`src/rtl/conv_pkg.sv`:
```
// Shared definitions for the conv layer datapath: FSM states, width helpers and
// the output clamp that the pooling stage also uses.
package conv_pkg;

  typedef enum logic [1:0] {
    ST_LOAD_W = 2'd0,
    ST_RUN    = 2'd1,
    ST_DRAIN  = 2'd2,
    ST_HOLD   = 2'd3
  } state_e;

  function automatic int clog2(input int v);
    int r;
    r = 0;
    while ((1 << r) < v) r = r + 1;
    return r;
  endfunction

  // Wide enough that a full window of products never overflows.
  function automatic int acc_width(input int dw, input int ww, input int n);
    return dw + ww + clog2(n) + 1;
  endfunction

  function automatic logic signed [63:0] sat_clamp(input logic signed [63:0] v,
                                                   input int ow);
    logic signed [63:0] hi;
    logic signed [63:0] lo;
    hi = (64'sd1 <<< (ow - 1)) - 64'sd1;
    lo = -hi - 64'sd1;
    if (v > hi) return hi;
    else if (v < lo) return lo;
    else return v;
  endfunction

endpackage

```
`src/rtl/conv_mac_stage.sv`:
```
// Two-stage multiply/accumulate: registered product, then an accumulator that
// restarts on the first beat of a window; exposes the biased sum.
module conv_mac_stage #(
  parameter int DATA_WIDTH   = 15,
  parameter int WEIGHT_WIDTH = 8,
  parameter int BIAS_WIDTH   = 8,
  parameter int ACC_WIDTH    = 28
) (
  input  logic                    clk,
  input  logic                    rst,
  input  logic                    issue_i,
  input  logic                    first_i,
  input  logic [WEIGHT_WIDTH-1:0] weight_i,
  input  logic [DATA_WIDTH-1:0]   data_i,
  input  logic [BIAS_WIDTH-1:0]   bias_i,
  output logic [ACC_WIDTH:0]      sum_o
);

  localparam int PW = DATA_WIDTH + WEIGHT_WIDTH;

  logic [PW-1:0]        dx_s;
  logic [PW-1:0]        wx_s;
  logic [PW-1:0]        prod_q;
  logic                 pvld_q;
  logic                 pfirst_q;
  logic [ACC_WIDTH-1:0] acc_q;
  logic [ACC_WIDTH-1:0] prod_ext_s;

  // Both operands widened to the full product width so the low bits are exact.
  assign dx_s       = {{WEIGHT_WIDTH{data_i[DATA_WIDTH-1]}}, data_i};
  assign wx_s       = {{DATA_WIDTH{weight_i[WEIGHT_WIDTH-1]}}, weight_i};
  assign prod_ext_s = {{(ACC_WIDTH-PW){prod_q[PW-1]}}, prod_q};

  always_ff @(posedge clk) begin
    if (rst) begin
      prod_q   <= '0;
      pvld_q   <= 1'b0;
      pfirst_q <= 1'b0;
      acc_q    <= '0;
    end else begin
      pvld_q   <= issue_i;
      pfirst_q <= first_i;
      if (issue_i) prod_q <= dx_s * wx_s;
      if (pvld_q) acc_q <= pfirst_q ? prod_ext_s : acc_q + prod_ext_s;
    end
  end

  assign sum_o = {acc_q[ACC_WIDTH-1], acc_q}
               + {{(ACC_WIDTH+1-BIAS_WIDTH){bias_i[BIAS_WIDTH-1]}}, bias_i};

endmodule

```
`src/rtl/conv_dot_mac.sv`:
```
// Kernel dot-product engine: weight bank, beat counter, handshake FSM and the
// registered result; arithmetic lives in conv_mac_stage.
module conv_dot_mac
  import conv_pkg::*;
#(
  parameter int KERNEL_SIZE  = 3,
  parameter int CHANNELS     = 4,
  parameter int DATA_WIDTH   = 15,
  parameter int WEIGHT_WIDTH = 8,
  parameter int BIAS_WIDTH   = 8,
  parameter int OUT_WIDTH    = 30,
  parameter bit SATURATE     = 1'b0
) (
  input  logic                    clk,
  input  logic                    rst,
  input  logic                    w_valid,
  output logic                    w_ready,
  input  logic [WEIGHT_WIDTH-1:0] w_data,
  input  logic [BIAS_WIDTH-1:0]   bias,
  input  logic                    w_reload,
  input  logic                    d_valid,
  output logic                    d_ready,
  input  logic [DATA_WIDTH-1:0]   d_data,
  output logic                    out_valid,
  input  logic                    out_ready,
  output logic [OUT_WIDTH-1:0]    out_data,
  output logic                    done,
  output logic                    weights_ok
);

  localparam int N   = KERNEL_SIZE * CHANNELS;
  localparam int CW  = (clog2(N) > 0) ? clog2(N) : 1;
  localparam int ACC = acc_width(DATA_WIDTH, WEIGHT_WIDTH, N);

  logic [WEIGHT_WIDTH-1:0] bank_q [N];
  logic [BIAS_WIDTH-1:0]   bias_q;
  logic [CW-1:0]           cnt_q;
  state_e                  state_q;
  logic                    drain_q, pend_q;
  logic                    w_ready_q, d_ready_q, out_valid_q, done_q, wok_q;
  logic [OUT_WIDTH-1:0]    out_data_q;
  logic                    w_hs_s, d_hs_s, o_hs_s, last_s;
  logic [ACC:0]            sum_s;
  logic [63:0]             sum_ext_s;
  logic [OUT_WIDTH-1:0]    out_d;

  assign w_hs_s = w_valid & w_ready_q;
  assign d_hs_s = d_valid & d_ready_q;
  assign o_hs_s = out_valid_q & out_ready;
  assign last_s = (cnt_q == CW'(N - 1));

  always_ff @(posedge clk) begin
    if (rst) begin
      for (int i = 0; i < N; i++) bank_q[i] <= '0;
      bias_q <= '0;
    end else if (w_hs_s) begin
      bank_q[cnt_q] <= w_data;
      if (cnt_q == '0) bias_q <= bias;
    end
  end

  conv_mac_stage #(
    .DATA_WIDTH  (DATA_WIDTH),
    .WEIGHT_WIDTH(WEIGHT_WIDTH),
    .BIAS_WIDTH  (BIAS_WIDTH),
    .ACC_WIDTH   (ACC)
  ) u_mac (
    .clk     (clk),
    .rst     (rst),
    .issue_i (d_hs_s),
    .first_i (cnt_q == '0),
    .weight_i(bank_q[cnt_q]),
    .data_i  (d_data),
    .bias_i  (bias_q),
    .sum_o   (sum_s)
  );

  assign sum_ext_s = {{(64-ACC-1){sum_s[ACC]}}, sum_s};

  always_comb begin
    out_d = '0;
    out_d = OUT_WIDTH'(SATURATE ? sat_clamp(sum_ext_s, OUT_WIDTH) : sum_ext_s);
  end

  always_ff @(posedge clk) begin
    if (rst) begin
      state_q     <= ST_LOAD_W;
      cnt_q       <= '0;
      drain_q     <= 1'b0;
      pend_q      <= 1'b0;
      w_ready_q   <= 1'b0;
      d_ready_q   <= 1'b0;
      out_valid_q <= 1'b0;
      out_data_q  <= '0;
      done_q      <= 1'b0;
      wok_q       <= 1'b0;
    end else begin
      done_q <= 1'b0;
      case (state_q)
        ST_LOAD_W: begin
          w_ready_q <= 1'b1;
          d_ready_q <= 1'b0;
          if (w_hs_s) begin
            if (last_s) begin
              cnt_q     <= '0;
              wok_q     <= 1'b1;
              w_ready_q <= 1'b0;
              d_ready_q <= 1'b1;
              state_q   <= ST_RUN;
            end else begin
              cnt_q <= cnt_q + CW'(1);
            end
          end
        end
        // An accepted beat wins over a same-cycle reload; the reload then waits for the result.
        ST_RUN: begin
          if (d_hs_s) begin
            if (w_reload) pend_q <= 1'b1;
            if (last_s) begin
              cnt_q     <= '0;
              d_ready_q <= 1'b0;
              drain_q   <= 1'b0;
              state_q   <= ST_DRAIN;
            end else begin
              cnt_q <= cnt_q + CW'(1);
            end
          end else if (w_reload && cnt_q == '0) begin
            wok_q     <= 1'b0;
            w_ready_q <= 1'b1;
            d_ready_q <= 1'b0;
            pend_q    <= 1'b0;
            state_q   <= ST_LOAD_W;
          end else if (w_reload) begin
            pend_q <= 1'b1;
          end
        end
        ST_DRAIN: begin
          if (w_reload) pend_q <= 1'b1;
          if (drain_q) begin
            out_valid_q <= 1'b1;
            out_data_q  <= out_d;
            state_q     <= ST_HOLD;
          end else begin
            drain_q <= 1'b1;
          end
        end
        ST_HOLD: begin
          if (o_hs_s) begin
            out_valid_q <= 1'b0;
            done_q      <= 1'b1;
            if (w_reload || pend_q) begin
              wok_q     <= 1'b0;
              w_ready_q <= 1'b1;
              pend_q    <= 1'b0;
              state_q   <= ST_LOAD_W;
            end else begin
              d_ready_q <= 1'b1;
              state_q   <= ST_RUN;
            end
          end else if (w_reload) begin
            pend_q <= 1'b1;
          end
        end
        default: begin
          state_q     <= ST_LOAD_W;
          cnt_q       <= '0;
          w_ready_q   <= 1'b0;
          d_ready_q   <= 1'b0;
          out_valid_q <= 1'b0;
          wok_q       <= 1'b0;
        end
      endcase
    end
  end

  assign w_ready    = w_ready_q;
  assign d_ready    = d_ready_q;
  assign out_valid  = out_valid_q;
  assign out_data   = out_data_q;
  assign done       = done_q;
  assign weights_ok = wok_q;

endmodule

```
`config.mk`:
```
export PLATFORM = ihp-sg13g2
export DESIGN_NAME = conv_dot_mac
export DESIGN_NICKNAME = d
export VERILOG_FILES = /design/src/rtl/conv_pkg.sv /design/src/rtl/conv_mac_stage.sv /design/src/rtl/conv_dot_mac.sv
export SDC_FILE = /design/constraint.sdc
export NUM_CORES = 1
export LEC_CHECK = 0
export BUFFER_PORTS_ARGS = -buffer_cell sg13g2_buf_2
export CELL_PAD_IN_SITES_DETAIL_PLACEMENT = 2
export CELL_PAD_IN_SITES_GLOBAL_PLACEMENT = 2
export CORE_ASPECT_RATIO = 1.2
export CORE_MARGIN = 24
export CORE_UTILIZATION = 42
export DETAILED_ROUTE_END_ITERATION = 10
export GPL_TIMING_DRIVEN = 1
export PLACE_DENSITY_LB_ADDON = 0.1
export SYNTH_ARGS = -nofsm -noshare
export SYNTH_HDL_FRONTEND = slang
export SYNTH_HIERARCHICAL = 1
export SYNTH_SLANG_ARGS = --single-unit
```
`constraint.sdc`:
```
create_clock -name clk -period 4.3 [get_ports clk]
set_clock_uncertainty 0.2 [all_clocks]
set_input_delay 1.075 -clock clk [delete_from_list [all_inputs] [get_ports clk]]
set_output_delay 1.075 -clock clk [all_outputs]
set_load 0.05 [all_outputs]
```
`ihp-sg13g2_excerpts/config.mk`:
```
# From ihp-sg13g2/config.mk (excerpt)
# A value set with ?= is a default, which the design's own settings replace.
export DONT_USE_CELLS += \
sg13g2_lgcp_1 \
sg13g2_sighold \
sg13g2_slgcp_1 \
sg13g2_dfrbp_2
export IO_PLACER_V ?= Metal2
export IO_PLACER_H ?= Metal3
export CORE_MARGIN ?= 17.5
export PLACE_DENSITY ?= 0.65
export MIN_ROUTING_LAYER    ?= Metal2
export MAX_ROUTING_LAYER    ?= Metal5
```
`ihp-sg13g2_excerpts/tech.lef`:
```
# From ihp-sg13g2/lef/sg13g2_tech.lef (excerpt)
LAYER Metal2
  TYPE ROUTING ;
  DIRECTION VERTICAL ;
  PITCH 0.48 ;
  WIDTH 0.20 ;
END Metal2
LAYER Metal3
  TYPE ROUTING ;
  DIRECTION HORIZONTAL ;
  PITCH 0.42 ;
  WIDTH 0.20 ;
END Metal3
LAYER Metal4
  TYPE ROUTING ;
  DIRECTION VERTICAL ;
  PITCH 0.48 ;
  WIDTH 0.20 ;
END Metal4
LAYER Metal5
  TYPE ROUTING ;
  DIRECTION HORIZONTAL ;
  PITCH 0.42 ;
  WIDTH 0.20 ;
END Metal5
# From ihp-sg13g2/lef/sg13g2_stdcell.lef (excerpt)
SITE CoreSite
  CLASS CORE ;
  SIZE 0.48 BY 3.78 ;
END CoreSite
```
`ihp-sg13g2_excerpts/setRC.tcl`:
```
# From ihp-sg13g2/setRC.tcl (excerpt)
# kohm/um and pF/um, for estimates until the routed wires are extracted.
set_layer_rc -layer Metal2 -resistance 2.53519E-03 -capacitance 1.69121E-04
set_layer_rc -layer Metal3 -resistance 1.54329E-03 -capacitance 1.82832E-04
set_layer_rc -layer Metal4 -resistance 6.31424E-04 -capacitance 1.66454E-04
set_layer_rc -layer Metal5 -resistance 6.84051E-04 -capacitance 8.57431E-05
set_wire_rc -signal -resistance 2.07259E-03 -capacitance 1.73072E-04
set_wire_rc -clock -resistance 2.48603E-03 -capacitance 1.44812E-04
```
`ihp-sg13g2_excerpts/cells.lib`:
```
/* Parts of the Liberty data used for synthesis and timing (excerpt, values as in the source). It
   holds, for a selection of cell families, the type with the most total area after synthesis of the
   first run. Some cells of the worst setup path after synthesis of the first run are included. Some
   of that path's arcs have their delay table, in full. Where several tables fit an arc's edges, the
   slowest sets its delay; tables that set no delay on this path are left out. Everything else is
   left out. */
/* ihp-sg13g2/lib/sg13g2_stdcell_typ_1p20V_25C.lib */
library (sg13g2_stdcell_typ_1p20V_25C) {
  delay_model : table_lookup;
  capacitive_load_unit (1,pf);
  leakage_power_unit : "1pW";
  time_unit : "1ns";
  voltage_unit : "1V";
  input_threshold_pct_fall : 50;
  input_threshold_pct_rise : 50;
  nom_temperature : 25;
  nom_voltage : 1.2;
  output_threshold_pct_fall : 50;
  output_threshold_pct_rise : 50;
  slew_lower_threshold_pct_fall : 20;
  slew_lower_threshold_pct_rise : 20;
  slew_upper_threshold_pct_fall : 80;
  slew_upper_threshold_pct_rise : 80;
  operating_conditions (sg13g2_stdcell_typ_1p20V_25C) {
    process : 1;
    temperature : 25;
    voltage : 1.2;
  }
  lu_table_template (TIMING_DELAY_7x7ds1) {
    variable_1 : input_net_transition;
    variable_2 : total_output_net_capacitance;
  }
  cell (sg13g2_dfrbpq_1) {
    area : 48.9888;
    cell_leakage_power : 510.516;
    pin (Q) {
      direction : "output";
      function : "IQ";
    }
    pin (CLK) {
      direction : "input";
      capacitance : 0.00276968;
    }
    pin (D) {
      direction : "input";
      capacitance : 0.00141962;
    }
    pin (RESET_B) {
      direction : "input";
      capacitance : 0.00508666;
    }
    ff (IQ,IQN) {
      clear : "RESET_B'";
      clocked_on : "CLK";
      next_state : "D";
    }
  }
  cell (sg13g2_mux2_1) {
    area : 18.144;
    cell_leakage_power : 246.339;
    pin (X) {
      direction : "output";
      function : "(!S*A0)+(S*A1)";
    }
    pin (A0) {
      direction : "input";
      capacitance : 0.00278055;
    }
    pin (A1) {
      direction : "input";
      capacitance : 0.00288461;
    }
    pin (S) {
      direction : "input";
      capacitance : 0.00505031;
    }
  }
  cell (sg13g2_nor4_2) {
    area : 21.7728;
    pin (Y) {
      direction : "output";
      function : "!(A+B+C+D)";
      timing () {
        related_pin : "A";
        timing_sense : negative_unate;
        timing_type : combinational;
        cell_rise (TIMING_DELAY_7x7ds1) {
          index_1 ("0.0186, 0.0966, 0.174, 0.3294, 0.6408, 1.263, 2.5074");
          index_2 ("0.001, 0.0468, 0.078, 0.1296, 0.216, 0.36, 0.6");
          values ( \
            "0.111204, 0.386114, 0.570494, 0.875226, 1.38517, 2.23498, 3.65122", \
            "0.13666, 0.41212, 0.597162, 0.9026, 1.41326, 2.26325, 3.67965", \
            "0.153314, 0.431654, 0.616906, 0.92241, 1.43355, 2.28362, 3.69974", \
            "0.175937, 0.465974, 0.651832, 0.95763, 1.47227, 2.31937, 3.73643", \
            "0.202236, 0.523651, 0.715443, 1.02435, 1.53574, 2.3867, 3.80406", \
            "0.226634, 0.61119, 0.819002, 1.14323, 1.66535, 2.51877, 3.93516", \
            "0.251214, 0.738489, 0.981652, 1.3404, 1.89618, 2.77534, 4.20275" \
          );
        }
      }
    }
    pin (A) {
      direction : "input";
      capacitance : 0.00575888;
    }
    pin (B) {
      direction : "input";
      capacitance : 0.00571716;
    }
    pin (C) {
      direction : "input";
      capacitance : 0.00567206;
    }
    pin (D) {
      direction : "input";
      capacitance : 0.00553397;
    }
  }
  cell (sg13g2_xnor2_1) {
    area : 14.5152;
    cell_leakage_power : 194.767;
    pin (Y) {
      direction : "output";
      function : "!(A^B)";
      timing () {
        related_pin : "B";
        timing_sense : positive_unate;
        timing_type : combinational;
        when : "A";
        cell_rise (TIMING_DELAY_7x7ds1) {
          index_1 ("0.0186, 0.0966, 0.174, 0.3294, 0.6408, 1.263, 2.5074");
          index_2 ("0.001, 0.0234, 0.039, 0.0648, 0.108, 0.18, 0.3");
          values ( \
            "0.0680719, 0.134896, 0.177704, 0.248856, 0.36832, 0.567506, 0.899342", \
            "0.100331, 0.168662, 0.211868, 0.283028, 0.402285, 0.601294, 0.933372", \
            "0.121679, 0.190904, 0.234317, 0.305513, 0.424818, 0.623668, 0.955764", \
            "0.151833, 0.223555, 0.266759, 0.337825, 0.457747, 0.656362, 0.988317", \
            "0.193827, 0.272249, 0.315637, 0.386263, 0.505466, 0.704191, 1.03646", \
            "0.248798, 0.339586, 0.384086, 0.45566, 0.573466, 0.77121, 1.1025", \
            "0.320612, 0.432492, 0.480335, 0.552726, 0.672576, 0.87284, 1.20327" \
          );
        }
      }
    }
    pin (A) {
      direction : "input";
      capacitance : 0.00562179;
    }
    pin (B) {
      direction : "input";
      capacitance : 0.00508831;
    }
  }
}
```
Use of the excerpt's cells after synthesis of the first run --
Cells by type:
- dfrbpq_1 | number 235, total area 11512.4 sq um
- xnor2_1 | number 173, total area 2511.1 sq um
- mux2_1 | number 132, total area 2395.0 sq um
- nor4_2 | number 5, total area 108.9 sq um
- types not in the excerpt (36) | number 1958, total area 19033.8 sq um
- all cells | number 2503, total area 35561.1 sq um

Slew, load and delay along the worst setup path after synthesis of the first run --
OpenSTA, ideal clock, no wires.
Start of the path: kind in2reg, arrival at the input port 1.0750 ns
Arcs:
- buf_4 | timing arc A -> X, edge in and out rise -> rise, input transition 0.0000 ns, fanout 8, output load 0.0318 pF, arc delay 0.0860 ns, output arrival 1.1610 ns
- nand4_1 | timing arc B -> Y, edge in and out rise -> fall, input transition 0.0478 ns, fanout 1, output load 0.0022 pF, arc delay 0.0908 ns, output arrival 1.2518 ns
- buf_1 | timing arc A -> X, edge in and out fall -> fall, input transition 0.0676 ns, fanout 4, output load 0.0110 pF, arc delay 0.0985 ns, output arrival 1.3502 ns
- a21oi_1 | timing arc A1 -> Y, edge in and out fall -> rise, input transition 0.0448 ns, fanout 1, output load 0.0027 pF, arc delay 0.0655 ns, output arrival 1.4158 ns
- buf_2 | timing arc A -> X, edge in and out rise -> rise, input transition 0.0587 ns, fanout 7, output load 0.0229 pF, arc delay 0.1092 ns, output arrival 1.5249 ns
- inv_1 | timing arc A -> Y, edge in and out rise -> fall, input transition 0.0587 ns, fanout 3, output load 0.0089 pF, arc delay 0.0532 ns, output arrival 1.5781 ns
- a221oi_1 | timing arc B1 -> Y, edge in and out fall -> rise, input transition 0.0406 ns, fanout 1, output load 0.0052 pF, arc delay 0.1409 ns, output arrival 1.7191 ns
- xor2_1 | timing arc B -> X, edge in and out rise -> rise, input transition 0.1392 ns, fanout 1, output load 0.0051 pF, arc delay 0.1419 ns, output arrival 1.8609 ns
- xnor2_1 | timing arc B -> Y, edge in and out rise -> rise, input transition 0.0729 ns, fanout 2, output load 0.0082 pF, arc delay 0.1124 ns, output arrival 1.9733 ns
- xnor2_1 | timing arc B -> Y, edge in and out rise -> fall, input transition 0.1039 ns, fanout 4, output load 0.0146 pF, arc delay 0.1340 ns, output arrival 2.1073 ns
- nor3_1 | timing arc B -> Y, edge in and out fall -> rise, input transition 0.1065 ns, fanout 1, output load 0.0057 pF, arc delay 0.1412 ns, output arrival 2.2485 ns
- nor4_2 | timing arc A -> Y, edge in and out rise -> fall, input transition 0.1213 ns, fanout 2, output load 0.0090 pF, arc delay 0.0812 ns, output arrival 2.3297 ns
- o21ai_1 | timing arc A1 -> Y, edge in and out fall -> rise, input transition 0.0534 ns, fanout 1, output load 0.0027 pF, arc delay 0.0913 ns, output arrival 2.4211 ns
- buf_2 | timing arc A -> X, edge in and out rise -> rise, input transition 0.0685 ns, fanout 6, output load 0.0210 pF, arc delay 0.1109 ns, output arrival 2.5320 ns
- a221oi_1 | timing arc B1 -> Y, edge in and out rise -> fall, input transition 0.0553 ns, fanout 1, output load 0.0058 pF, arc delay 0.0820 ns, output arrival 2.6140 ns
- nor4_2 | timing arc A -> Y, edge in and out fall -> rise, input transition 0.0872 ns, fanout 3, output load 0.0116 pF, arc delay 0.1971 ns, output arrival 2.8111 ns
- a221oi_1 | timing arc B1 -> Y, edge in and out rise -> fall, input transition 0.1616 ns, fanout 1, output load 0.0036 pF, arc delay 0.1077 ns, output arrival 2.9188 ns
- buf_4 | timing arc A -> X, edge in and out fall -> fall, input transition 0.0850 ns, fanout 4, output load 0.0142 pF, arc delay 0.1035 ns, output arrival 3.0224 ns
- nor4_2 | timing arc D -> Y, edge in and out fall -> rise, input transition 0.0282 ns, fanout 4, output load 0.0152 pF, arc delay 0.1513 ns, output arrival 3.1736 ns
- o21ai_1 | timing arc A1 -> Y, edge in and out rise -> fall, input transition 0.1894 ns, fanout 1, output load 0.0060 pF, arc delay 0.1186 ns, output arrival 3.2922 ns
- a21oi_2 | timing arc A2 -> Y, edge in and out fall -> rise, input transition 0.0736 ns, fanout 2, output load 0.0086 pF, arc delay 0.0934 ns, output arrival 3.3856 ns
- xnor2_1 | timing arc A -> Y, edge in and out rise -> rise, input transition 0.0676 ns, fanout 1, output load 0.0062 pF, arc delay 0.1082 ns, output arrival 3.4938 ns
- a21oi_2 | timing arc A2 -> Y, edge in and out rise -> fall, input transition 0.0844 ns, fanout 1, output load 0.0055 pF, arc delay 0.0746 ns, output arrival 3.5684 ns
- nor2_2 | timing arc B -> Y, edge in and out fall -> rise, input transition 0.0426 ns, fanout 1, output load 0.0014 pF, arc delay 0.0387 ns, output arrival 3.6071 ns
At the end point: arrival 3.6071 ns, required time 3.9797 ns, path slack 0.3727 ns

==> metrics.md, run 1 <==
| Metric | Value |
|---|---|
| Status | `finished clean` |
| Share of cells above drive strength 1 | `0.0854` |
| DR WL/cell | `around 29 um` |
| Total global routing overflow | `0` |
| Crit path launch type | `input pin` |
| # rows | `just over 80` |
| Layout Cells excl Fill | `2,997` |
| Filler Cell Count | `about 5,600` |
| Worst-path fanout max | `8` |
| IO Count | `about 70` |
| Final period util | `0.987` |
| Initial antenna violation count | `0` |
| Cell-internal power | `about 4.7 mW` |
| Synth Flop Type | `dfrbpq_1` |
| Max Root-Sink Buffers | `3` |
| Combinational share of power | `0.126` |
| WHS | `0.0919 ns` |
| # nets final | `approximately 3,000` |
| Die Wd | `roughly 310 um` |
| Clock insertion delay at the later pin of the skew report | `around 0.26 ns` |
| CTS tree | `built` |
| Seq pwr share | `0.511` |
| Clock network fraction of total power | `0.363` |
| Gr usage total | `0.0954` |
| Yosys cell types | `40` |
| WS Path Type | `input pin to flop` |
| Critical-path top delay cell | `o21ai_1` |
| Pre-CTS worst setup slack | `-0.130 ns` |
| Final WS setup | `roughly 0.057 ns` |
| Worst EP arrival | `4.18 ns` |
| Final Setup Violations | `0` |
| Net Sw Power | `~1.2 mW` |
| Port buffer count | `71` |
| DPL Wire Length | `68,000 um` |
| Data required, critical path | `4.24 ns` |
| Crit path top cell by count | `a221oi_1` |
| Syn avg cell area | `14.2 um^2` |
| Iter 0 DRT Violations | `just over 800` |
| Most common cell in the netlist | `nand2_1` |
| N_diodes | `0` |
| ANT nets after route | `0` |
| Pin count of the biggest net entering global routing | `9` |
| DIE AREA | `between 0.1 and 0.15 mm^2` |
| Final hold vios | `0` |
| Slowest stage delay, CP | `~0.24 ns` |
| Cells after DPL | `between 2,000 and 3,000` |
| RSZ-0062 raised after global routing | `true` |
| CP endpoint kind | `flop` |
| Critical Path Source | `d_data[3]` |
| Fin area | `between 0.04 and 0.05 mm^2` |
| Max_slew headroom | `0.736` |
| Area contributors post-synth | `dfrbpq_1, xnor2_1, mux2_1` |
| Vias in the first global route | `around 19,000` |
| Worst slew pin tran | `0.662 ns` |
| Pre-Repair DR Iteration Count | `5` |
| Power per cell area | `~140 mW/mm^2` |
| Core ar. | `0.0833 mm^2` |
| Most instantiated cells after synthesis | `nand2_1, dfrbpq_1, o21ai_1` |
| Worst-path clk slew | `about 0.02 ns` |
| Final setup TNS | `0 ns` |
| Total chip power | `around 5.9 mW` |
| Aggregate routed wire length | `approximately 87,000 um` |
| CP Buf/Inv Count | `5` |
| Clock net sink count | `~240` |
| First-pass GRT wire length | `~130,000 um` |
| Yosys reg bits | `235` |
| Die height | `367 um` |
| Gate Count Post-Synth | `between 2,000 and 3,000` |
| Hold Crit Start | `bank_q[0][0]$_SDFFCE_PN0P_` |
| CP cell instances | `buf_2 > buf_1 > a22oi_1 > a21oi_2 > buf_2 > a21oi_1 > a221oi_1 > nand3_1 > and3_2 > o21ai_1 > a221oi_1 > nor2_2 > a221oi_1 > nor4_2 > buf_2 > a221oi_1 > buf_2 > o21ai_1 > a221oi_1 > nor4_2 > xnor2_1 > a21oi_1 > nor2_1` |
| Peak supply drop | `slightly below 4000 uV` |
| Fmax | `between 200 and 250 MHz` |
| GPL Wtd Cong | `slightly below 0.5` |
| Starting Density | `0.427` |
| CTS root buffer | `buf_16` |
| Max cap viols | `0` |
| Vias after detailed routing | `18,100` |
| Area growth, synth to finish | `14.7%` |
| Dpl cell area | `~0.038 mm^2` |
| CTS Hold Bufs | `0` |
| Hold Path Class | `flop to flop` |
| Htree depth | `3` |
| Sw Ratio | `0.197` |
| Synth warn | `4` |
| Crit path time final | `roughly 4.2 ns` |
| Via/cell ratio | `slightly above 6` |
| Final Util | `0.490` |
| Post-synthesis cell area | `between 0.03 and 0.04 mm^2` |
| Total CTS buffers | `39` |
| Leading area contributor after synthesis | `dfrbpq_1` |
| Post-synth top area share | `0.324` |
| Residual DRC | `0` |
| Max-fanout violation count | `0` |
| Leakage power | `2780 nW` |
| Top delay family on crit path | `compound AO/OA/AOI/OAI gates` |
| Slew Limit Fails | `0` |
| Sequential element share of the synthesized area | `0.324` |
| Well-Tap Cells | `0` |
## worst paths after layout
check | to | slack [ns] | cells past startpoint
max | u_mac/prod_q[19]$_SDFFE_PP0P_ | 0.06 | 23
max reg2reg | u_mac/prod_q[19]$_SDFFE_PP0P_ | 0.08 | 28
min reg2reg | bank_q[0][0]$_SDFFCE_PN0P_ | 0.09 | 2
min | bank_q[0][0]$_SDFFCE_PN0P_ | 0.09 | 2
## layout make-up
type                    count  area, um^2  area share
tie cells                 235        1710      0.0418
flip-flops and latches    235       11500       0.282
inverters                  84         464      0.0114
repair buffers            503        4450       0.109
clock buffers              42        1910      0.0467
multi-input cells        1898       20800       0.509
## layer usage
metal	GRT usage	wire length, um
Metal2	0.259	52200
Metal3	0.134	33200
Metal4	0.00160	1610
Metal5	0	0
## power by group through the flow
| stage | clock (mW) | sequential (mW) | combinational, mW |
|---|---|---|---|
| after floorplan | 0 | 3.01 | 0.513 |
| after global placement | 0 | 3.01 | 0.660 |
| after detailed placement | 0 | 3.02 | 0.693 |
| after CTS | 2.15 | 2.99 | 0.703 |
| after global routing | 2.24 | 2.99 | 0.818 |
| final | 2.13 | 2.99 | 0.741 |
## worst register-to-register path, delay by kind of cell, from the launching register on
kind	cells	stage delay, ns
AND/OR/NAND/NOR	8	1.14
multiplexers	1	0.11
flip-flops	1	0.24
AO/OA/AOI/OAI	11	1.41
XOR/XNOR	1	0.11
buffers and inverters	7	0.88
## registers in the layout (all words and copies together) (netlist names), 2 cells and up, named ones only
signal / count
u_mac/prod_q: 23
state_q: 2
u_mac/acc_q: 28
out_data: 29
bias_q: 8
cnt_q: 4
bank_q: 128
## cell usage in the layout, fill, tap and decap left out, types with 7 or more instances in the layout
cell,Yosys,final
buf_1,173,355
nand2_1,299,285
tiehi,2,235
dfrbpq_1,235,233
o21ai_1,210,210
nor2_1,191,189
xnor2_1,173,173
a21oi_1,177,168
mux2_1,132,132
nor2b_1,112,112
buf_2,57,107
inv_1,82,82
a22oi_1,77,77
xor2_1,66,66
nand2b_1,65,64
nand3_1,51,51
and2_1,49,49
nor3_1,51,48
a21o_1,43,43
buf_16,7,43
mux4_1,32,32
a221oi_1,32,32
buf_8,20,30
nand4_1,27,27
or2_1,27,27
nand2_2,11,25
a21oi_2,7,16
nor4_1,15,15
and3_1,11,11
nand3b_1,10,10
buf_4,27,10
or4_1,7,7
nor3_2,4,7
## cells by family (layout without fill, tap and decap cells)
logic type	count (synthesis)	count (layout)	synth area share
and+or+nand+nor	949	949	0.227
AOI/OAI and AO/OA	546	546	0.153
buffers and inverters	368	629	0.0960
xor gates and xnor gates	239	239	0.0976
DFF	235	235	0.324
muxes	164	164	0.102
other	2	235	0.000408
## repair_timing
action | in CTS | in global routing
setup buffers | 4 | 57
pin swaps | 8 | 69
resized for setup | 6 | 55
setup endpoints to repair | 4 | 6
Power figures use the tool's default switching activity.
==> run 2: changes to the inputs <==
--- a/config.mk
+++ b/config.mk
@@ -6,4 +6,5 @@
 export NUM_CORES = 1
 export LEC_CHECK = 0
+export ABC_AREA = 1
 export BUFFER_PORTS_ARGS = -buffer_cell sg13g2_buf_2
 export CELL_PAD_IN_SITES_DETAIL_PLACEMENT = 2
@@ -11,5 +12,5 @@
 export CORE_ASPECT_RATIO = 1.2
 export CORE_MARGIN = 24
-export CORE_UTILIZATION = 42
+export CORE_UTILIZATION = 40
 export DETAILED_ROUTE_END_ITERATION = 10
 export GPL_TIMING_DRIVEN = 1
@@ -17,4 +18,3 @@
 export SYNTH_ARGS = -nofsm -noshare
 export SYNTH_HDL_FRONTEND = slang
-export SYNTH_HIERARCHICAL = 1
 export SYNTH_SLANG_ARGS = --single-unit
==> constraint.sdc (replaced) <==
create_clock -name clk -period 4.3 [get_ports clk]
set_clock_uncertainty 0.2 [all_clocks]
set_input_delay 1.075 -clock clk [delete_from_list [all_inputs] [get_ports clk]]
set_output_delay 1.075 -clock clk [all_outputs]
set_load 0.005 [all_outputs]
==> metrics.md, run 2 <==
| Metric | Value |
|---|---|
| Final period util | `0.921` |
| Seq pwr share | `0.368` |
| Pre-Repair DR Iteration Count | `5` |
| Status | `finished clean` |
| ANT nets after route | `0` |
| Core ar. | `approximately 0.079 mm^2` |
| CP Buf/Inv Count | `3` |
| Gr usage total | `0.0928` |
| Final hold vios | `0` |
| CTS root buffer | `buf_16` |
| Max_slew headroom | `0.808` |
| Hold Path Class | `flop to flop` |
| Most instantiated cells after synthesis | `nand2_1, o21ai_1, dfrbpq_1` |
| DPL Wire Length | `between 60,000 and 70,000 um` |
| Top delay family on crit path | `simple AND/OR/NAND/NOR gates` |
| Worst-path fanout max | `7` |
| # rows | `81` |
| Crit path time final | `about 4.0 ns` |
| Total CTS buffers | `39` |
| Cell-internal power | `5.90 mW` |
| Area contributors post-synth | `dfrbpq_1, nand2_1, o21ai_1` |
| Clock network fraction of total power | `0.242` |
| Fin area | `between 0.03 and 0.04 mm^2` |
| IO Count | `72` |
| Slew Limit Fails | `0` |
| CP endpoint kind | `flop` |
| Final Util | `0.455` |
| GPL Wtd Cong | `~0.49` |
| Crit path launch type | `flop` |
| WS Path Type | `flop to flop` |
| Data required, critical path | `between 4 and 5 ns` |
| Slowest stage delay, CP | `0.25 ns` |
| Peak supply drop | `approximately 9500 uV` |
| Max Root-Sink Buffers | `3` |
| Leakage power | `around 2800 nW` |
| Worst slew pin tran | `a little under 0.5 ns` |
| Vias after detailed routing | `16,400` |
| Initial antenna violation count | `0` |
| Layout Cells excl Fill | `2,835` |
| Pre-CTS worst setup slack | `approximately 0.058 ns` |
| Post-synthesis cell area | `0.0321 mm^2` |
| Residual DRC | `0` |
| Sw Ratio | `0.320` |
| # nets final | `2,870` |
| Worst EP arrival | `around 3.9 ns` |
| Well-Tap Cells | `0` |
| Htree depth | `3` |
| Net Sw Power | `around 2.8 mW` |
| Share of cells above drive strength 1 | `0.0857` |
| Combinational share of power | `0.390` |
| Via/cell ratio | `between 5 and 6` |
| Port buffer count | `71` |
| Leading area contributor after synthesis | `dfrbpq_1` |
| Vias in the first global route | `roughly 17,000` |
| Final WS setup | `0.342 ns` |
| Iter 0 DRT Violations | `~800` |
| Die height | `around 360 um` |
| Synth warn | `1` |
| Leading cell type in the layout, fill and taps excluded | `nand2_1` |
| N_diodes | `0` |
| Total global routing overflow | `0` |
| Fmax | `253 MHz` |
| Clock net sink count | `about 240` |
| Aggregate routed wire length | `78,800 um` |
| DR WL/cell | `27.8 um` |
| First-pass GRT wire length | `121,000 um` |
| Crit path top cell by count | `nand2_2` |
| Max-fanout violation count | `0` |
| WHS | `0.0892 ns` |
| Die Wd | `~310 um` |
| Yosys reg bits | `235` |
| Cells after DPL | `2,753` |
| Dpl cell area | `about 0.034 mm^2` |
| Reg with most FFs | `bank_q` |
| Max FFs per register | `between 100 and 150` |
| Synth Flop Type | `dfrbpq_1` |
| Most frequent cells in the layout | `nand2_1, o21ai_1, tiehi` |
| CTS tree | `built` |
| CTS Hold Bufs | `0` |
| Worst-path clk slew | `about 0.020 ns` |
| Power per cell area | `between 200 and 250 mW/mm^2` |
| DIE AREA | `0.110 mm^2` |
| Gate Count Post-Synth | `about 2,500` |
| Hold Crit Start | `bank_q[13][2]$_DFFE_PP_` |
| Starting Density | `0.406` |
| Syn avg cell area | `12.9 um^2` |
| Most common cell in the netlist | `nand2_1` |
| Clock insertion delay at the later pin of the skew report | `0.26 ns` |
| Area growth, synth to finish | `12.1%` |
| Critical-path top delay cell | `dfrbpq_2` |
| Pin count of the biggest net entering global routing | `9` |
| Final Setup Violations | `0` |
| Max cap viols | `0` |
| Sequential element share of the synthesized area | `0.359` |
| Yosys cell types | `35` |
| Post-synth top area share | `0.359` |
-- run 2: cell count changes in the layout (fill, tap and decap cells not counted), sizes merged, moves of 28 or more --
cell / delta
nand3: +91
mux2: -132
a221oi: -28
xor2: +80
nand2: +183
buf: -266
mux4: -32
nor3: -46
nor2b: -52
a22oi: -58
xnor2: -59
a21oi: +29
inv: +146
o21ai: +83
-- run 2: timing repair --
action | in CTS | in global routing
endpoints found under the hold margin | 0 | 0
setup endpoints to repair | 0 | 8
gates resized for setup | 0 | 32
setup buffers | 0 | 39
-- run 2: through the flow --
| step | setup TNS (ns) | power [mW] |
|---|---|---|
| 2_1_floorplan | 0 | 5.88 |
| 3_3_place_gp | 0 | 6.39 |
| 3_5_place_dp | 0 | 6.52 |
| 4_1_cts | 0 | 8.64 |
| 5_1_grt | -0.126 | 9.19 |
| 6_report | 0 | 8.68 |
-- run 2: worst paths after layout --
path / endpoint / slack (ns) / cells after the start
max reg2reg: u_mac.prod_q[22]$_SDFFE_PP0P_ / 0.34 / 35
min reg2reg: bank_q[13][2]$_DFFE_PP_ / 0.09 / 2
max: u_mac.prod_q[22]$_SDFFE_PP0P_ / 0.34 / 35
min: bank_q[13][2]$_DFFE_PP_ / 0.09 / 2
-- run 2: metal layers --
metal   track usage  vias up  wire (um)
Metal4      0.00160        0       1830
Metal5            0        -          0
Metal3        0.123      249      28500
Metal1            -     8577          -
Metal2        0.261     7549      48400
-- run 2: area by class of cell --
| type | count | area [um^2] |
|---|---|---|
| fill | 5529 | 43100 |
| multi-input combinational | 1856 | 17500 |
| sequential | 235 | 11500 |
| timing repair buffer | 238 | 2030 |
| clock buffer | 41 | 1860 |
| tie | 235 | 1710 |
| inverter | 228 | 1300 |
| clock inverter | 2 | 16.3 |
-- run 2: kinds of logic after synthesis --
| family | after synthesis | share of synthesized area |
|---|---|---|
| DFF | 235 | 0.359 |
| buffers and inverters | 396 | 0.0952 |
| other | 1 | 0.000226 |
| AOI/OAI and AO/OA | 558 | 0.165 |
| and+or+nand+nor | 1038 | 0.263 |
| xor gates and xnor gates | 260 | 0.118 |
-- run 2: tightest hold or removal path, delay by kind of cell, from the launching register on --
kind / cells / cell delay (ns)
simple gates: 1 / 0.04
compound gates: 1 / 0.04
flops: 1 / 0.17
-- run 2: power by group through the flow --
stage | Clock, mW | Combinational [mW] | Sequential (mW)
floorplan | 0 | 2.71 | 3.17
global placement | 0 | 3.17 | 3.22
detailed placement | 0 | 3.30 | 3.22
CTS | 2.13 | 3.31 | 3.20
global route | 2.21 | 3.76 | 3.21
finish | 2.10 | 3.38 | 3.20
==> run 3: changes to the inputs <==
Settings changed: ABC_AREA 1 to not set, CORE_UTILIZATION 40 to 41.
Clock period 4.3 ns to 4.26 ns, I/O delays scaled along.
==> metrics.md, run 3 <==
| Metric | Value |
|---|---|
| Peak supply drop | `roughly 5000 uV` |
| Share of cells above drive strength 1 | `0.0838` |
| Post-synth top area share | `0.301` |
| ANT nets after route | `0` |
| Power per cell area | `~140 mW/mm^2` |
| Final Setup Violations | `11` |
| Total chip power | `around 6.3 mW` |
| Sw Ratio | `0.230` |
| Status | `finished with violations` |
| Violated checks | `setup timing` |
| Gate Count Post-Synth | `approximately 3,000` |
| Leading cell type in the layout, fill and taps excluded | `buf_1` |
| DIE AREA | `between 0.1 and 0.15 mm^2` |
| Seq pwr share | `0.476` |
| Area contributors post-synth | `dfrbpq_1, nand2_1, o21ai_1` |
| Most instantiated cells after synthesis | `nand2_1, o21ai_1, nor2_1` |
| IO Count | `between 70 and 80` |
| Cells after DPL | `~3,600` |
| # nets final | `3,747` |
| Initial antenna violation count | `0` |
| Final Util | `0.502` |
| CP endpoint kind | `flop` |
| RSZ-0062 raised after global routing | `true` |
| Starting Density | `0.418` |
| Slew Limit Fails | `0` |
| Aggregate routed wire length | `122,000 um` |
| Worst-path fanout max | `5` |
| Vias after detailed routing | `approximately 24,000` |
| CTS root buffer | `buf_16` |
| Core ar. | `between 0.09 and 0.1 mm^2` |
| Port buffer count | `71` |
| Multi-input combinational cell area | `approximately 0.023 mm^2` |
| Total CTS buffers | `39` |
| Total global routing overflow | `0` |
| Max-fanout violation count | `0` |
| Pin count of the biggest net entering global routing | `9` |
| Crit path launch type | `input pin` |
| Final WS setup | `-0.924 ns` |
| Syn avg cell area | `13.1 um^2` |
| Data required, critical path | `between 4 and 5 ns` |
| Final hold vios | `0` |
| GPL Wtd Cong | `0.489` |
| Cell-internal power | `between 4 and 5 mW` |
| Die Wd | `327 um` |
| Net Sw Power | `~1.5 mW` |
| Yosys reg bits | `235` |
| Pre-Repair DR Iteration Count | `5` |
| Crit path time final | `roughly 5.2 ns` |
| Reg with most FFs | `bank_q` |
| Residual DRC | `0` |
| Hold Path Class | `flop to flop` |
| Area growth, synth to finish | `20.1%` |
| Worst-path clk slew | `0.02 ns` |
| Post-synthesis cell area | `between 0.03 and 0.04 mm^2` |
| Filler Cell Count | `around 6,300` |
| Clock network fraction of total power | `0.346` |
| Vias in the first global route | `24,100` |
| N_diodes | `0` |
| Iter 0 DRT Violations | `approximately 1,600` |
| Critical Path Source | `d_data[3]` |
| WS Path Type | `input pin to flop` |
| # rows | `87` |
| Final period util | `1.22` |
| Max FFs per register | `128` |
| Leakage power | `~3000 nW` |
| Layout Cells excl Fill | `roughly 3,700` |
| CTS tree | `built` |
| Synth Flop Type | `dfrbpq_1` |
| DR WL/cell | `33.0 um` |
| Max_slew headroom | `0.675` |
| Clock insertion delay at the later pin of the skew report | `0.28 ns` |
| Die height | `383 um` |
| Hold Crit Start | `bank_q[9][2]$_SDFFCE_PN0P_` |
| FF+latch area | `between 0.01 and 0.015 mm^2` |
| Worst EP arrival | `5.13 ns` |
| DPL Wire Length | `roughly 90,000 um` |
| Max Root-Sink Buffers | `3` |
| Gr usage total | `0.124` |
| Most frequent cells in the layout | `buf_1, nand2_1, o21ai_1` |
| Worst slew pin tran | `~0.81 ns` |
| Yosys cell types | `approximately 40` |
| Leading area contributor after synthesis | `dfrbpq_1` |
| First-pass GRT wire length | `around 180,000 um` |
| CTS Hold Bufs | `0` |
| Sequential element share of the synthesized area | `0.301` |
| Synth warn | `1` |
| Max cap viols | `0` |
| Clock net sink count | `between 200 and 250` |
| Pre-CTS worst setup slack | `-0.965 ns` |
| Final setup TNS | `-5.38 ns` |
| Via/cell ratio | `6.43` |
| Fmax | `around 190 MHz` |
| Combinational share of power | `0.178` |
| Well-Tap Cells | `0` |
| Most common cell in the netlist | `nand2_1` |
| Htree depth | `3` |
==> run 3: changes by cell type after synthesis, moves of 48 or more <==
cell | before | now
xnor2_1 | 114 | 170
nor2_1 | 194 | 290
xor2_1 | 146 | 55
nand3_1 | 142 | 88
nor3_1 | 9 | 58
a221oi_1 | 4 | 64
buf_2 | 11 | 81
a22oi_1 | 19 | 81
nand2_2 | 50 | 2
buf_1 | 126 | 240
mux2_1 | 0 | 101
inv_1 | 219 | 78
==> run 3: metal layers <==
metal | vias up | share of wire | routed length [um] | track usage
Metal1 | 11500 | - | - | -
Metal2 | 11500 | 0.59 | 72600 | 0.357
Metal3 | 878 | 0.35 | 42300 | 0.153
Metal4 | 6 | 0.062 | 7590 | 0.00983
Metal5 | - | 0.00026 | 32 | 0
==> run 3: kinds of logic (layout without fill, tap and decap cells) <==
| logic type | after synthesis | after routing | synth area share |
|---|---|---|---|
| AOI/OAI and AO/OA | 697 | 697 | 0.183 |
| other | 1 | 235 | 0.000190 |
| xor gates and xnor gates | 225 | 225 | 0.0854 |
| DFF | 235 | 235 | 0.301 |
| buffers and inverters | 444 | 998 | 0.101 |
| muxes | 114 | 114 | 0.0595 |
| and+or+nand+nor | 1208 | 1208 | 0.269 |
==> run 3: what timing repair did <==
item	in CTS	in global routing
setup buffers	86	50
endpoints found under the setup margin	7	25
pin swaps	43	64
resized for setup	13	36
==> run 3: critical path, cell delays in order <==
cell      delay (ns)
buf_2           0.06
nor2b_2         0.10
o21ai_1         0.06
or4_1           0.21
a221oi_1        0.23
or3_1           0.23
nand3_1         0.18
buf_2           0.14
a221oi_1        0.23
nor4_2          0.13
xor2_1          0.13
buf_2           0.12
nand4_1         0.18
a22oi_1         0.18
a221oi_1        0.14
o21ai_1         0.18
a221oi_1        0.13
buf_2           0.11
o21ai_1         0.12
a221oi_1        0.18
or4_2           0.28
o21ai_1         0.13
a22oi_1         0.11
o21ai_1         0.18
buf_1           0.12
nand2_2         0.05
o21ai_1         0.10
o21ai_1         0.06
==> run 3: worst paths after layout <==
kind         slack, ns  cells after the start                             to
max              -0.92                     28  u_mac.prod_q[22]$_SDFFE_PP0P_
min               0.09                      2     bank_q[9][2]$_SDFFCE_PN0P_
max reg2reg      -0.76                     29  u_mac.prod_q[22]$_SDFFE_PP0P_
min reg2reg       0.09                      2     bank_q[9][2]$_SDFFCE_PN0P_
==> run 3: final cells by class <==
| class | count | share of cell area |
|---|---|---|
| Inverter | 79 | 0.00940 |
| Timing Repair Buffer | 876 | 0.161 |
| Sequential cell | 235 | 0.251 |
| Multi-Input combinational cell | 2244 | 0.501 |
| Clock buffer | 42 | 0.0410 |
| Clock inverter | 1 | 0.000158 |
| Tie cell | 235 | 0.0371 |
==> run 3: through the flow <==
| stage | cell area (um^2) | hold slack [ns] |
|---|---|---|
| final | 45900 | 0.0943 |
| after global routing | 45900 | 0.118 |
| after CTS | 45700 | 0.0946 |
| after detailed placement | 43100 | 0.0861 |
| after global placement | 43100 | 0.0815 |
| after floorplan | 40000 | 0.0718 |
==> run 3: power by group through the flow <==
stage	logic, mW	clock network (mW)	registers (mW)
after floorplan	0.662	0	3.03
after global placement	0.940	0	3.04
after detailed placement	0.997	0	3.04
after CTS	1.05	2.17	3.02
after global routing	1.23	2.29	3.01
final	1.13	2.19	3.02
